File: config.mk
export PLATFORM = ihp-sg13g2
export DESIGN_NAME = keypad_entry_ctrl
export DESIGN_NICKNAME = d
export VERILOG_FILES = /design/src/rtl/keypad_entry_ctrl.sv
export SDC_FILE = /design/constraint.sdc
export NUM_CORES = 1
export LEC_CHECK = 0
export BUFFER_PORTS_ARGS = -buffer_cell sg13g2_buf_1
export CAP_MARGIN = 15
export CORE_ASPECT_RATIO = 1.2
export CORE_MARGIN = 18
export CORE_UTILIZATION = 58
export DETAILED_ROUTE_END_ITERATION = 10
export GPL_ROUTABILITY_DRIVEN = 0
export PLACE_DENSITY_LB_ADDON = 0.15
export SYNTH_ARGS = -nofsm -noshare
export SYNTH_HDL_FRONTEND = slang
export SYNTH_SLANG_ARGS = --single-unit
File: constraint.sdc
create_clock -name clk -period 1.5 [get_ports clk]
set_input_delay 0 -clock clk [delete_from_list [all_inputs] [get_ports clk]]
set_output_delay 0 -clock clk [all_outputs]
set_load 0.01 [all_outputs]
File: src/rtl/keypad_entry_ctrl.sv
// Keypad entry controller: turns debounced key events into a validated 1-2 digit decimal value,
// held with a valid/ack handshake toward the charger controller.
module keypad_entry_ctrl #(
    parameter int unsigned MAX_VALUE      = 60,
    parameter int unsigned TIMEOUT_CYCLES = 10000
) (
    input  logic       clk,
    input  logic       rst_n,
    input  logic [3:0] key_value,
    input  logic       press,
    input  logic       value_ack,
    output logic [6:0] entry_value,
    output logic [3:0] digit_hi,
    output logic [3:0] digit_lo,
    output logic [1:0] digit_count,
    output logic       value_valid,
    output logic       key_error
);

    localparam logic [1:0] StEmpty = 2'd0;
    localparam logic [1:0] StEntry = 2'd1;
    localparam logic [1:0] StHold  = 2'd2;

    localparam int unsigned    CntW    = (TIMEOUT_CYCLES > 2) ? $clog2(TIMEOUT_CYCLES) : 1;
    localparam logic [CntW-1:0] TmoLast = CntW'(TIMEOUT_CYCLES - 2);
    localparam logic [6:0]      MaxVal  = 7'(MAX_VALUE);

    localparam logic [3:0] KeyConfirm = 4'd10;
    localparam logic [3:0] KeyClear   = 4'd11;
    localparam logic [3:0] KeyBack    = 4'd12;

    logic [1:0]      state_q, state_d;
    logic [3:0]      hi_q, hi_d;
    logic [3:0]      lo_q, lo_d;
    logic [1:0]      cnt_q, cnt_d;
    logic            press_q;
    logic            err_q, err_d;
    logic [CntW-1:0] tmo_q, tmo_d;

    logic       key_event;
    logic       is_digit;
    logic [6:0] value;

    assign key_event = press & ~press_q;
    assign is_digit  = (key_value <= 4'd9);
    // hi*10 built from shifts so the 7-bit sum never truncates (max 99).
    assign value     = {hi_q, 3'b000} + {2'b00, hi_q, 1'b0} + {3'b000, lo_q};

    always_comb begin
        state_d = state_q;
        hi_d    = hi_q;
        lo_d    = lo_q;
        cnt_d   = cnt_q;
        err_d   = 1'b0;
        tmo_d   = '0;
        case (state_q)
            StEmpty: begin
                if (key_event) begin
                    if (is_digit && (key_value != 4'd0)) begin
                        lo_d    = key_value;
                        cnt_d   = 2'd1;
                        state_d = StEntry;
                    end else if (key_value == KeyConfirm) begin
                        err_d = 1'b1;
                    end
                end
            end
            StEntry: begin
                tmo_d = tmo_q + 1'b1;
                if (key_event) begin
                    tmo_d = '0;
                    if (is_digit) begin
                        if (cnt_q == 2'd1) begin
                            hi_d  = lo_q;
                            lo_d  = key_value;
                            cnt_d = 2'd2;
                        end else begin
                            err_d = 1'b1;
                        end
                    end else if (key_value == KeyConfirm) begin
                        if (value <= MaxVal) begin
                            state_d = StHold;
                        end else begin
                            err_d = 1'b1;
                        end
                    end else if (key_value == KeyClear) begin
                        hi_d    = '0;
                        lo_d    = '0;
                        cnt_d   = '0;
                        state_d = StEmpty;
                    end else if (key_value == KeyBack) begin
                        if (cnt_q == 2'd2) begin
                            lo_d  = hi_q;
                            hi_d  = '0;
                            cnt_d = 2'd1;
                        end else begin
                            lo_d    = '0;
                            cnt_d   = '0;
                            state_d = StEmpty;
                        end
                    end
                end else if (tmo_q == TmoLast) begin
                    // Counter is about to reach TIMEOUT_CYCLES-1: discard like a clear.
                    tmo_d   = '0;
                    hi_d    = '0;
                    lo_d    = '0;
                    cnt_d   = '0;
                    state_d = StEmpty;
                end
            end
            StHold: begin
                if (value_ack) begin
                    hi_d    = '0;
                    lo_d    = '0;
                    cnt_d   = '0;
                    state_d = StEmpty;
                end
            end
            default: begin
                hi_d    = '0;
                lo_d    = '0;
                cnt_d   = '0;
                state_d = StEmpty;
            end
        endcase
    end

    always_ff @(posedge clk or negedge rst_n) begin
        if (!rst_n) begin
            state_q <= StEmpty;
            hi_q    <= '0;
            lo_q    <= '0;
            cnt_q   <= '0;
            press_q <= 1'b0;
            err_q   <= 1'b0;
            tmo_q   <= '0;
        end else begin
            state_q <= state_d;
            hi_q    <= hi_d;
            lo_q    <= lo_d;
            cnt_q   <= cnt_d;
            press_q <= press;
            err_q   <= err_d;
            tmo_q   <= tmo_d;
        end
    end

    assign entry_value = value;
    assign digit_hi    = hi_q;
    assign digit_lo    = lo_q;
    assign digit_count = cnt_q;
    assign value_valid = (state_q == StHold);
    assign key_error   = err_q;

endmodule

**After elaboration in Yosys (flattened, before gate mapping)**

Index checks and enable logic that the tools add are counted.

- Add/subtract/negate cells: 3
- Magnitude comparators: 2
- Equal/unequal tests: 20
- Multiplexer cells: 52
- Bitwise logic cells: 3
- Reductions and logical operators: 6

Operators with widths:

| cell | count |
|---|---|
| two-way mux 4 bit | 18 |
| two-way mux 14 bit | 3 |
| two-way mux 2 bit | 17 |
| case mux 4 bit (3 select lines) | 2 |
| inequality test 5 bit, second input constant | 4 |
| adder 14 x 1 -> 14 bit, second input constant | 1 |
| equality test 14 bit, second input constant | 1 |
| AND reduction 7 bit | 2 |
| equality test 4 bit, second input constant | 3 |
| inequality test 4 bit, second input constant | 3 |
| case mux 2 bit (3 select lines) | 2 |
| two-way mux 1 bit | 9 |
| AND reduction 8 bit | 1 |
| adder 7 x 4 -> 7 bit | 1 |
| adder 7 x 5 -> 7 bit | 1 |
| less-or-equal comparator 7 x 6 -> 1 bit, second input constant | 1 |
| inequality test 2 bit, second input constant | 3 |
| inequality test 3 bit, second input constant | 2 |
| equality test 2 x 1 -> 1 bit, second input constant | 2 |
| equality test 2 bit, second input constant | 2 |
| less-or-equal comparator 4 bit, second input constant | 1 |
| nonzero test 4 bit | 1 |
| logical NOT 2 bit | 1 |
| inverter 1 bit | 2 |
| other kinds (3) | 3 |

- Register bits after elaboration: 28
- Input port bits: 8
- Logic and storage cells: 93

**Depth between registers and ports, before layout**

Gate-level depths: netlist of the first run.

- Depth after elaboration: 8
- Mapped depth: 9

**Worst setup path after synthesis of the first run**

OpenSTA, ideal clock, no wires.

- Path type: register -> register
- Start: register lo_q[1] (netlist: digit_lo[1])
- End: register state_q[1]
- Arrival: 1.111 ns
- Required time: 1.381 ns
- Path slack: 0.270 ns
- Stages on the path, launching flop included: 9
- Period minus slack after synthesis: 1.230 ns
- Cells stage by stage: dfrbpq_1 buf_8 nor2_1 nor3_1 a22oi_1 a221oi_1 xnor2_1 a21oi_1 a21o_1

- Word-level cells in the longest chain between the ends: 4

RTL lines:

| what | RTL line | RTL |
|---|---|---|
| from (decl) | 34 | `logic [3:0] lo_q, lo_d;` |
| from (signal assigned) | 140 | `lo_q <= lo_d;` |
| adder 7 x 4 -> 7 bit | 47 | `assign value = {hi_q, 3'b000} + {2'b00, hi_q, 1'b0} + {3'b000, lo_q};` |
| named net entry_value[4] | 12 | `output logic [6:0] entry_value,` |
| less-or-equal comparator 7 x 6 -> 1 bit | 81 | `if (value <= MaxVal) begin` |
| inequality test 4 bit (no source line) | -- |  |
| AND reduction 8 bit (no source line) | -- |  |
| to (signal assigned) | 130 | `state_q <= StEmpty;` |
| to (signal assigned) | 138 | `state_q <= state_d;` |
| to (decl) | 32 | `logic [1:0] state_q, state_d;` |

The timed path passes the listed nets, and every way through them passes these cells.
A chain may end at the register's enable or synchronous reset.

**Worst setup path in the final report of the first run**

- Start: register tmo_q[0]
- End: register tmo_q[13]

- Word-level cells in the longest chain between the ends: 4
- Elaborated cells between the ends (all ways): 5
- Those cells by class: add/sub (1); eq/ne (1); mux (3)

RTL lines:

| what | RTL line | RTL |
|---|---|---|
| from (decl) | 38 | `logic [CntW-1:0] tmo_q, tmo_d;` |
| from (signal assigned) | 144 | `tmo_q <= tmo_d;` |
| adder 14 x 1 -> 14 bit / equality test 14 bit (equally long branches) | 69, 102 |  |
| two-way mux 14 bit (*) | 102 | `end else if (tmo_q == TmoLast) begin` |
| two-way mux 14 bit (*) | 70 | `if (key_event) begin` |
| two-way mux 14 bit (*) | 56 | `case (state_q)` |
| named net tmo_d[13] | 38 |  |

Mark *: on every way through the listed nets, which the timed path passes. The rest lies on a longest branch.

==> results of run 1 <==
## synthesized netlist by cell type, types with 3 or more instances
| master | instances |
|---|---|
| buf_2 | 5 |
| o21ai_1 | 20 |
| buf_8 | 3 |
| nand2b_1 | 6 |
| nand4_1 | 6 |
| buf_1 | 5 |
| mux2_1 | 10 |
| or2_1 | 5 |
| nand3_1 | 9 |
| inv_1 | 8 |
| xnor2_1 | 10 |
| nor3_1 | 8 |
| a21oi_1 | 9 |
| nor2b_1 | 8 |
| nand2_1 | 16 |
| a22oi_1 | 3 |
| and2_1 | 10 |
| nor2_1 | 21 |
| dfrbpq_1 | 28 |
| a21o_1 | 5 |
| xor2_1 | 10 |
## area by class of cell
| class | count | area (um2) | area share [%] |
|---|---|---|---|
| multi-input cells | 173 | 1820 | 49.3 |
| flip-flops and latches | 28 | 1370 | 37.3 |
| repair buffers | 48 | 377 | 10.2 |
| clock buffers | 5 | 72.6 | 1.97 |
| inverters | 8 | 43.5 | 1.18 |
## routing by layer
metal	part of all wire (%)	track usage [%]	wire length [um]
Metal5	0	0	0
Metal3	37	8.96	2270
Metal2	60	20.6	3630
Metal4	3.1	0.115	188
## what timing repair did
| action | 4_1_cts | 5_1_grt |
|---|---|---|
| setup buffers | 0 | 0 |
| hold endpoints to repair | 2 | 0 |
| gates resized for setup | 0 | 4 |
| setup endpoints to repair | 0 | 3 |
| hold buffers | 2 | 0 |
## worst max-delay path, stage by stage (launching register included)
cell and delay [ns]:
dfrbpq_1 0.25, and4_2 0.23, nand4_1 0.20, nor2_2 0.11, and2_2 0.16, nand4_1 0.15
xnor2_1 0.13, nor2_2 0.05
## state kept, by name (all words and copies together) (netlist names)
signal       count
state_q          2
digit_count      2
key_error        1
digit_hi         4
tmo_q           14
press_q          1
digit_lo         4
## metrics by stage
step	area, um2	hold WS (ns)
after floorplan	3380	0.0322
after global placement	3560	0.106
after detailed placement	3560	0.113
after CTS	3670	0.0124
after global routing	3680	0.0161
final	3680	0.0137
## cell families (layout without fill, tap and decap cells)
| group | after synthesis | in the layout | share of synthesized area [%] |
|---|---|---|---|
| AOI/OAI and AO/OA | 39 | 39 | 11.5 |
| xor gates and xnor gates | 20 | 20 | 8.59 |
| buffers and inverters | 21 | 61 | 5.80 |
| DFF | 28 | 28 | 40.6 |
| muxes | 10 | 10 | 5.37 |
| and+or+nand+nor | 104 | 104 | 28.1 |
## cell usage in the layout, fill, tap and decap left out, types with 2 or more instances in the layout
| cell | count |
|---|---|
| xnor2_1 | 10 |
| and3_1 | 2 |
| or2_1 | 5 |
| xor2_1 | 10 |
| nor3_1 | 8 |
| a21oi_1 | 8 |
| o21ai_1 | 20 |
| buf_4 | 6 |
| a21o_1 | 5 |
| a22oi_1 | 3 |
| nor2b_1 | 8 |
| dlygate4sd3_1 | 2 |
| nand3b_1 | 2 |
| nor2_1 | 21 |
| nand3_1 | 9 |
| and2_1 | 10 |
| nor2_2 | 2 |
| nand2b_1 | 6 |
| mux2_1 | 10 |
| nand2_1 | 16 |
| buf_1 | 43 |
| buf_2 | 2 |
| inv_1 | 8 |
| dfrbpq_1 | 27 |
| nand4_1 | 6 |
## path summary, 6_finish.rpt
path | slack (ns) | start | depth (start not counted) | end
max in group asynchronous | 1.02 | rst_n | 3 | tmo_q[8]
min reg2reg | 0.35 | digit_count[1] | 1 | digit_count[1]
max | 0.1 | tmo_q[0] | 7 | tmo_q[13]
min in group clk | 0.15 | key_value[0] | 4 | digit_lo[0]
min | 0.01 | rst_n | 1 | digit_lo[2]
max reg2reg | 0.1 | tmo_q[0] | 7 | tmo_q[13]
## power breakdown
part / internal [W] / switching, W / total [W]
Clock: 0.000123 / 0.000149 / 0.000272
Combinational: 0.000361 / 0.000431 / 0.000792
Sequential: 0.00118 / 0.000108 / 0.00129
Total: 0.00166 / 0.000688 / 0.00235
==> summary.txt, run 1 <==
Run status
  – Status: completed

Layout
  – Layout area overhead: 9.02%
  – Total Nets Final: 272
  – Fin util: 67.1%
  – Fillers: 308
  – Ant. Diodes: 0
  – Fraction of layout cells with a size suffix above 1: 6.87%
  – Layout Cells excl Fill: 262

Timing
  – RSZ-0062 raised after global routing: no
  – Final setup vio count: 0
  – Max-fanout violation count: 0
  – Slew @ Worst Pin: 0.402 ns
  – Final hold vios: 0
  – Sum Neg Setup Slack: 0 ns
  – Final period util: 93.5%
  – Minimum clock period: 1.40 ns
  – Max frequency: 0.713 GHz
  – Skew final: 0.00302 ns
  – Final worst slack: 0.0978 ns
  – Slew Limit Fails: 0
  – Slew headroom: 84.0%

Global routing
  – First-pass GRT wire length: 9910 um
  – Gr usage total: 7.05%
  – Largest net degree at the start of global routing: 9
  – Initial antenna violation count: 0
  – Remaining global-route overflow: 0
  – Vias in the first global route: 1,620

CTS
  – CTS tree: built
  – Clock root cell: buf_4
  – Reg clk slew, reported paths: 0.05 ns
  – Clock Latency Late Sink: 0.20 ns
  – Clock sinks: 28
  – Htree depth: 2
  – Worst-case clock buffer depth: 2
  – Total CTS buffers: 5

Run
  – Max-Cap Viols: 0

Drt
  – Drt drc: 0
  – ANT nets after route: 0
  – Drt initial violations: 86
  – Via Count: 1,661
  – Wirelength per Cell: 23.3 um
  – Vias per cell: 6.34
  – Router iterations before antenna repair: 4
  – Drt total wl: 6090 um

Floorplan
  – Row cnt: 21
  – Starting density of the core: 61.6%
  – Die Y: 120 um
  – IO Pins: 27
  – Core area: 0.00549 mm2
  – N_taps: 0
  – Die width: 106 um
  – Die area: 0.0126 mm2

Synth
  – Yosys cell types: 35
  – Top area cells in the synthesized netlist: dfrbpq_1 (41%), mux2_1 (5.4%), o21ai_1 (5.4%), nor2_1 (4.5%), xnor2_1 (4.3%)
  – Main synth FF type: dfrbpq_1
  – Syn Area/Cell: 15.2 um2
  – Mapped Cells: 222
  – Post-synthesis sequential area ratio: 40.6%
  – Syn nets: 230
  – Leading area contributor after synthesis: dfrbpq_1
  – Area of the mapped netlist: 0.00338 mm2
  – Yosys warnings: 1
  – FF+latch count, synth: 28
  – Top cell type's share of synthesized area: 40.6%

Setup path
  – Crit path launch type: flop
  – Crit. End Element: flop
  – Worst-path maximum fanout: 6
  – Worst path arrival time: 1.48 ns
  – Setup CP Type: reg -> reg
  – Worst Path Required: 1.58 ns

Placed design
  – Quantity of I/O buffers inserted on ports: 26
  – Hpwl dp: 4890 um
  – Setup WS pre-CTS: 0.0585 ns
  – Placed Instances: 255

Hold path
  – HP Class: in -> async

Pwr
  – Overall power: 0.00235 W
  – Peak supply drop: 0.00581 V
  – P per Cell Area: 639 mW/mm2
  – Pleak: 124 nW
(Power assumes the default switching activity.)
==> inputs of run 2 (changes only) <==
Settings changed: REMOVE_ABC_BUFFERS set to 1.
==> summary.txt, run 2 (synthesis gave the netlist of run 1 again) <==
Run status
  – Status: completed (unchanged)

Layout
  – Largest register FFs: 14 (unchanged)
  – Most frequent cells in the layout: buf_1 (47), dfrbpq_1 (28), nor2_1 (21), o21ai_1 (20), nand2_1 (16) (was buf_1 (43), dfrbpq_1 (27), nor2_1 (21), o21ai_1 (20), nand2_1 (16))
  – Ant. Diodes: 0 (unchanged)
  – Layout area overhead: 8.86% (was 9.02%)
  – Fraction of layout cells with a size suffix above 1: 5.32% (was 6.87%)
  – Fillers: 276 (was 308)
  – Area of the multi-input gates: 0.00182 mm2 (unchanged)
  – Total Nets Final: 273 (was 272)
  – Commonest non-fill, non-tap cell in the layout: buf_1 (unchanged)
  – Largest reg by FF count: tmo_q (unchanged)
  – Flip-flop and latch area: 0.00137 mm2 (about the same)

Pwr
  – Overall power: 0.00235 W (about the same)
  – Peak supply drop: 0.00291 V (was 0.00581 V)
  – P per Cell Area: 639 mW/mm2 (about the same)
  – Pleak: 130 nW (was 124 nW)

Timing
  – Sum Neg Setup Slack: 0 ns (unchanged)
  – Skew final: 0.00192 ns (was 0.00302 ns)
  – Final hold vios: 0 (unchanged)
  – Slew headroom: 83.3% (was 84.0%)
  – Final period util: 91.4% (was 93.5%)
  – Max-fanout violation count: 0 (unchanged)
  – Slew @ Worst Pin: 0.418 ns (was 0.402 ns)
  – Final setup vio count: 0 (unchanged)
  – Max frequency: 0.730 GHz (was 0.713 GHz)
  – Minimum clock period: 1.37 ns (was 1.40 ns)
  – RSZ-0062 raised after global routing: no (unchanged)
  – Slew Limit Fails: 0 (unchanged)

Floorplan
  – Row cnt: 21 (unchanged)
  – IO Pins: 27 (unchanged)
  – Die area: 0.0126 mm2 (unchanged)
  – Die width: 106 um (unchanged)
  – Core area: 0.00549 mm2 (unchanged)
  – Die Y: 120 um (unchanged)
  – Starting density of the core: 61.6% (unchanged)
  – N_taps: 0 (unchanged)

Global routing
  – Initial antenna violation count: 0 (unchanged)
  – Remaining global-route overflow: 0 (unchanged)
  – Gr usage total: 7.18% (was 7.05%)
  – First-pass GRT wire length: 9990 um (was 9910 um)
  – Vias in the first global route: 1,626 (was 1,620)
  – Largest net degree at the start of global routing: 9 (unchanged)

Placed design
  – Quantity of I/O buffers inserted on ports: 26 (unchanged)
  – Hpwl dp: 4890 um (about the same)

CTS
  – Post-CTS Repair Setup Buffers: 0 (unchanged)
  – Clock root cell: buf_4 (unchanged)
  – Clock sinks: 28 (unchanged)
  – Clock Latency Late Sink: 0.20 ns (about the same)
  – Worst-case clock buffer depth: 2 (unchanged)
  – Total CTS buffers: 5 (unchanged)
  – Reg clk slew, reported paths: 0.05 ns (about the same)
  – CTS tree: built (unchanged)
  – Htree depth: 2 (unchanged)

Setup path
  – Crit path launch type: flop (unchanged)
  – Crit. End Element: flop (unchanged)
  – Worst r2r src: tmo_q[0] (unchanged)
  – Worst path arrival time: 1.45 ns (was 1.48 ns)
  – Worst-path maximum fanout: 6 (unchanged)
  – Worst Path Required: 1.58 ns (about the same)
  – R2R Setup Slk: 0.13 ns (was 0.1 ns)
  – Reg2Reg Depth: 7 (unchanged)
  – Reg2reg end: tmo_q[13] (unchanged)
  – Crit-path max cell delay: 0.24 ns (was 0.25 ns)
  – Slowest CP cell: dfrbpq_1 (unchanged)
  – Setup CP Type: reg -> reg (unchanged)
  – CP Cell Sequence: and4_2, nand4_1, nor2_2, and2_2, nand4_1, xnor2_1, nor2_2 (unchanged)

Drt
  – Wirelength per Cell: 23.0 um (was 23.3 um)
  – Drt drc: 0 (unchanged)
  – Router iterations before antenna repair: 4 (unchanged)
  – Drt initial violations: 151 (was 86)
  – ANT nets after route: 0 (unchanged)
  – Routed Metal2 length: 3560 um (was 3630 um)
  – Routed length on Metal4: 305 um (was 188 um)
  – Drt total wl: 6060 um (was 6090 um)
  – WL Metal3: 2190 um (was 2270 um)
  – Vias per cell: 6.30 (was 6.34)
  – Via Count: 1,656 (was 1,661)

Run
  – Max-Cap Viols: 0 (unchanged)

Hold path
  – HP Class: in -> async (unchanged)
[run 2: where the power goes]
group          total, W  internal, W  switching, W
Combinational  0.000784     0.000357      0.000428
Sequential      0.00130      0.00118      0.000121
Clock          0.000268     0.000123      0.000145
[run 2: worst max path at each step]
stage                 from     endpoint  slack, ns  depth (start not counted)
3_3_place_gp   digit_lo[2]   state_q[1]       0.19                          8
6_report          tmo_q[0]    tmo_q[13]       0.13                          7
2_1_floorplan   state_q[0]  digit_lo[2]       0.19                          5
5_1_grt           tmo_q[0]    tmo_q[13]      0.002                          7
4_1_cts        digit_lo[2]   state_q[1]       0.09                          8
3_5_place_dp   digit_lo[2]   state_q[1]       0.12                          8
[run 2: through the flow]
| stage | setup slack [ns] | cells | area [um2] | utilization (%) | hold slack [ns] |
|---|---|---|---|---|---|
| 2_1_floorplan | 0.186 | 209 | 3230 | - | 0.0322 |
| 3_3_place_gp | 0.190 | 256 | 3570 | 65.0 | 0.106 |
| 3_5_place_dp | 0.115 | 256 | 3570 | 65.0 | 0.115 |
| 4_1_cts | 0.0889 | 263 | 3670 | 66.9 | 0.0336 |
| 5_1_grt | 0.00212 | 263 | 3680 | 67.0 | 0.0303 |
| 6_report | 0.130 | 263 | 3680 | 67.0 | 0.0382 |
[run 2: repair_timing]
item / 4_1_cts / 5_1_grt
endpoints found under the hold margin: 2 / 0
setup endpoints to repair: 0 / 1
gates resized for setup: 0 / 1
hold buffers: 2 / 0
[run 2: final cells by class]
cell class              instances  share of cell area (%)
multi-input cells             173                    49.4
flip-flops and latches         28                    37.3
repair buffers                 49                    10.2
clock buffers                   5                    1.97
inverters                       8                    1.18
[run 2: critical path: cells and delay by family, from the launching register on]
kind | cells | cell delay (ns)
AND/OR/NAND/NOR | 6 | 0.88
flip-flops | 1 | 0.24
XOR/XNOR | 1 | 0.14
[run 2: metal layers]
layer | up-vias | share of wire [%] | global-route usage, %
Metal1 | 864 | - | -
Metal2 | 739 | 59 | 20.4
Metal3 | 53 | 36 | 9.54
Metal4 | 0 | 5.0 | 0.154
Metal5 | - | 0 | 0
==> inputs of run 3 (changes only) <==
Settings changed: ABC_AREA set to 1, CORE_UTILIZATION 58 to 57.
==> summary.txt, run 3 <==
Run status
  – Status: completed (unchanged)

Global routing
  – Gr usage total: 6.52% (was 7.18%)
  – Largest net degree at the start of global routing: 9 (unchanged)
  – Vias in the first global route: 1,619 (was 1,626)
  – First-pass GRT wire length: 8940 um (was 9990 um)
  – Remaining global-route overflow: 0 (unchanged)
  – Initial antenna violation count: 0 (unchanged)

CTS
  – Reg clk slew, reported paths: 0.05 ns (about the same)
  – Clock root cell: buf_4 (unchanged)
  – Worst-case clock buffer depth: 2 (unchanged)
  – Htree depth: 2 (unchanged)
  – Clock Latency Late Sink: 0.19 ns (was 0.20 ns)
  – Clock sinks: 28 (unchanged)
  – Total CTS buffers: 5 (unchanged)
  – CTS tree: built (unchanged)
  – Post-CTS Repair Setup Buffers: 0 (unchanged)

Floorplan
  – Starting density of the core: 58.2% (was 61.6%)
  – Die width: 103 um (was 106 um)
  – Die Y: 117 um (was 120 um)
  – N_taps: 0 (unchanged)
  – Row cnt: 21 (unchanged)
  – IO Pins: 27 (unchanged)
  – Core area: 0.00530 mm2 (was 0.00549 mm2)
  – Die area: 0.0120 mm2 (was 0.0126 mm2)

Drt
  – Wirelength per Cell: 19.1 um (was 23.0 um)
  – ANT nets after route: 0 (unchanged)
  – Drt total wl: 5150 um (was 6060 um)
  – Drt drc: 0 (unchanged)
  – Router iterations before antenna repair: 4 (unchanged)
  – Drt initial violations: 72 (was 151)
  – Vias per cell: 5.62 (was 6.30)
  – Via Count: 1,511 (was 1,656)

Setup path
  – Worst-path maximum fanout: 4 (was 6)
  – CP Cell Sequence: nand2_2, inv_2, nand2_2, nor2b_2, nand2_2, nor2b_2, nand2_2, nor2b_2, nand2_2, nor2_2, nand2_2, nor2b_2, nor2_1, nor3_2 (was and4_2, nand4_1, nor2_2, and2_2, nand4_1, xnor2_1, nor2_2)
  – Worst path most repeated cell: nand2_2
  – Worst r2r src: tmo_q[0] (unchanged)
  – Worst Path Required: 1.57 ns (was 1.58 ns)
  – Setup CP Type: reg -> reg (unchanged)
  – Worst path arrival time: 1.40 ns (was 1.45 ns)
  – Crit. End Element: flop (unchanged)
  – Reg2Reg Depth: 14 (was 7)
  – R2R Setup Slk: 0.16 ns (was 0.13 ns)
  – Reg2reg end: tmo_q[13] (unchanged)
  – Crit path launch type: flop (unchanged)
  – Slowest CP cell: dfrbpq_1 (unchanged)
  – Crit-path max cell delay: 0.22 ns (was 0.24 ns)

Layout
  – Fin util: 64.5% (was 67.0%)
  – Commonest non-fill, non-tap cell in the layout: nor2_1 (was buf_1)
  – Largest register FFs: 14 (unchanged)
  – Most frequent cells in the layout: nor2_1 (39), inv_1 (35), buf_1 (34), nand2_1 (24), dfrbpq_1 (24) (was buf_1 (47), dfrbpq_1 (28), nor2_1 (21), o21ai_1 (20), nand2_1 (16))
  – Total Nets Final: 279 (was 273)
  – Largest reg by FF count: tmo_q (unchanged)
  – Fraction of layout cells with a size suffix above 1: 14.1% (was 5.32%)
  – Fillers: 291 (was 276)
  – Final instance area: 0.00341 mm2 (was 0.00368 mm2)
  – Ant. Diodes: 0 (unchanged)
  – Layout area overhead: 10.7% (was 8.86%)

Synth
  – Top cell type's share of synthesized area: 44.5% (was 40.6%)
  – Syn Area/Cell: 13.4 um2 (was 15.2 um2)
  – Yosys cell types: 25 (was 35)
  – Main synth FF type: dfrbpq_1 (unchanged)
  – Top-count cell post-synth: nor2_1 (was dfrbpq_1)
  – Post-synthesis sequential area ratio: 44.5% (was 40.6%)
  – Yosys warnings: 1 (unchanged)
  – Top area cells in the synthesized netlist: dfrbpq_1 (44%), nor2_1 (9.2%), inv_1 (6.2%), nand2_1 (5.9%), nand2_2 (5.3%) (was dfrbpq_1 (41%), mux2_1 (5.4%), o21ai_1 (5.4%), nor2_1 (4.5%), xnor2_1 (4.3%))
  – Leading area contributor after synthesis: dfrbpq_1 (unchanged)
  – Post-synth top cells: nor2_1 (39), inv_1 (35), dfrbpq_1 (28) (was dfrbpq_1 (28), nor2_1 (21), o21ai_1 (20))
  – FF+latch count, synth: 28 (unchanged)
  – Area of the mapped netlist: 0.00308 mm2 (was 0.00338 mm2)
  – Mapped Cells: 231 (was 222)

Timing
  – Slew headroom: 90.1% (was 83.3%)
  – Final worst slack: 0.163 ns (was 0.130 ns)
  – Slew @ Worst Pin: 0.249 ns (was 0.418 ns)
  – Final period util: 89.2% (was 91.4%)
  – Slew Limit Fails: 0 (unchanged)
  – Minimum clock period: 1.34 ns (was 1.37 ns)
  – Final hold vios: 0 (unchanged)
  – Max-fanout violation count: 0 (unchanged)
  – Final setup vio count: 0 (unchanged)
  – Sum Neg Setup Slack: 0 ns (unchanged)
  – RSZ-0062 raised after global routing: yes (was no)
  – Max frequency: 0.748 GHz (was 0.730 GHz)
  – Skew final: 0.00396 ns (was 0.00192 ns)

Hold path
  – HP Class: in -> reg (was in -> async)
  – Hold path depth: 3
  – Hold path start: value_ack
  – Hold Path Sink: state_q[1]

Placed design
  – Quantity of I/O buffers inserted on ports: 26 (unchanged)
  – Setup WS pre-CTS: 0.129 ns (was 0.115 ns)
  – Hpwl dp: 4180 um (was 4890 um)
  – DP Area: 0.00331 mm2 (was 0.00357 mm2)

Pwr
  – Pleak: 128 nW (was 130 nW)
  – P per Cell Area: 689 mW/mm2 (was 639 mW/mm2)
  – Overall power: 0.00235 W (about the same)
  – Peak supply drop: 0.00538 V (was 0.00291 V)

Run
  – Max-Cap Viols: 0 (unchanged)
run 3: cell types whose count changed in the layout (fill, tap and decap cells not counted), sizes merged, moves of 5 or more:
cell	change
nor3	+8
or2	-5
nor2	+19
nand2	+23
xnor2	-7
a21o	-6
xor2	-8
and2	-10
inv	+28
buf	-12
mux2	-10
o21ai	-8
run 3: layout make-up:
class / count / area, um2 / area share (%)
Multi-Input combinational cell: 164 / 1490 / 43.7
Sequential cell: 28 / 1380 / 40.4
Timing Repair Buffer: 36 / 272 / 7.97
Inverter: 36 / 198 / 5.79
Clock buffer: 5 / 72.6 / 2.13
run 3: how the worst max path moves through the flow:
stage	slack, ns	to	startpoint	depth (start not counted)
2_1_floorplan	0.26	state_q[0]	digit_hi[0]	13
6_report	0.16	tmo_q[13]	tmo_q[0]	14
3_3_place_gp	0.13	state_q[0]	digit_hi[1]	13
4_1_cts	0.11	state_q[0]	digit_hi[1]	13
3_5_place_dp	0.13	state_q[0]	digit_hi[1]	13
5_1_grt	-0.004	state_q[0]	digit_hi[0]	13
run 3: kinds of logic (layout without fill, tap and decap cells):
family	count (synthesis)	in the layout	synth area share, %
compound gates	30	30	9.11
buf+inv	39	77	7.24
simple gates	129	129	36.8
xor+xnor	5	5	2.35
flops	28	28	44.5
run 3: repair_timing:
item	CTS	global route
endpoints found under the setup margin	0	5
gates resized for setup	0	5
hold buffers	1	0
hold endpoints to repair	1	0
run 3: per-stage QoR:
stage                     instances  hold slack (ns)
after CTS                       269          0.00786
after floorplan                 228           0.0322
after global placement          263           0.0940
after detailed placement        263           0.0975
after global routing            269           0.0153
final                           269          0.00798
run 3: report_power, final:
part	internal (W)	switching (W)
combinational	0.000289	0.000475
clock	0.000123	0.000149
sequential	0.00121	0.000108
run 3: worst max-delay path: cells and delay by family, from the launching register on:
kind,cells,cell delay [ns]
simple gates,13,0.94
flops,1,0.22
buf+inv,1,0.05
run 3: per-layer routing:
layer   vias up  GRT usage [%]  wire (um)
Metal2      644           17.2       2880
Metal4        0          0.283        154
Metal5        -              0          0
Metal3       29           9.68       2110
Metal1      838              -          -
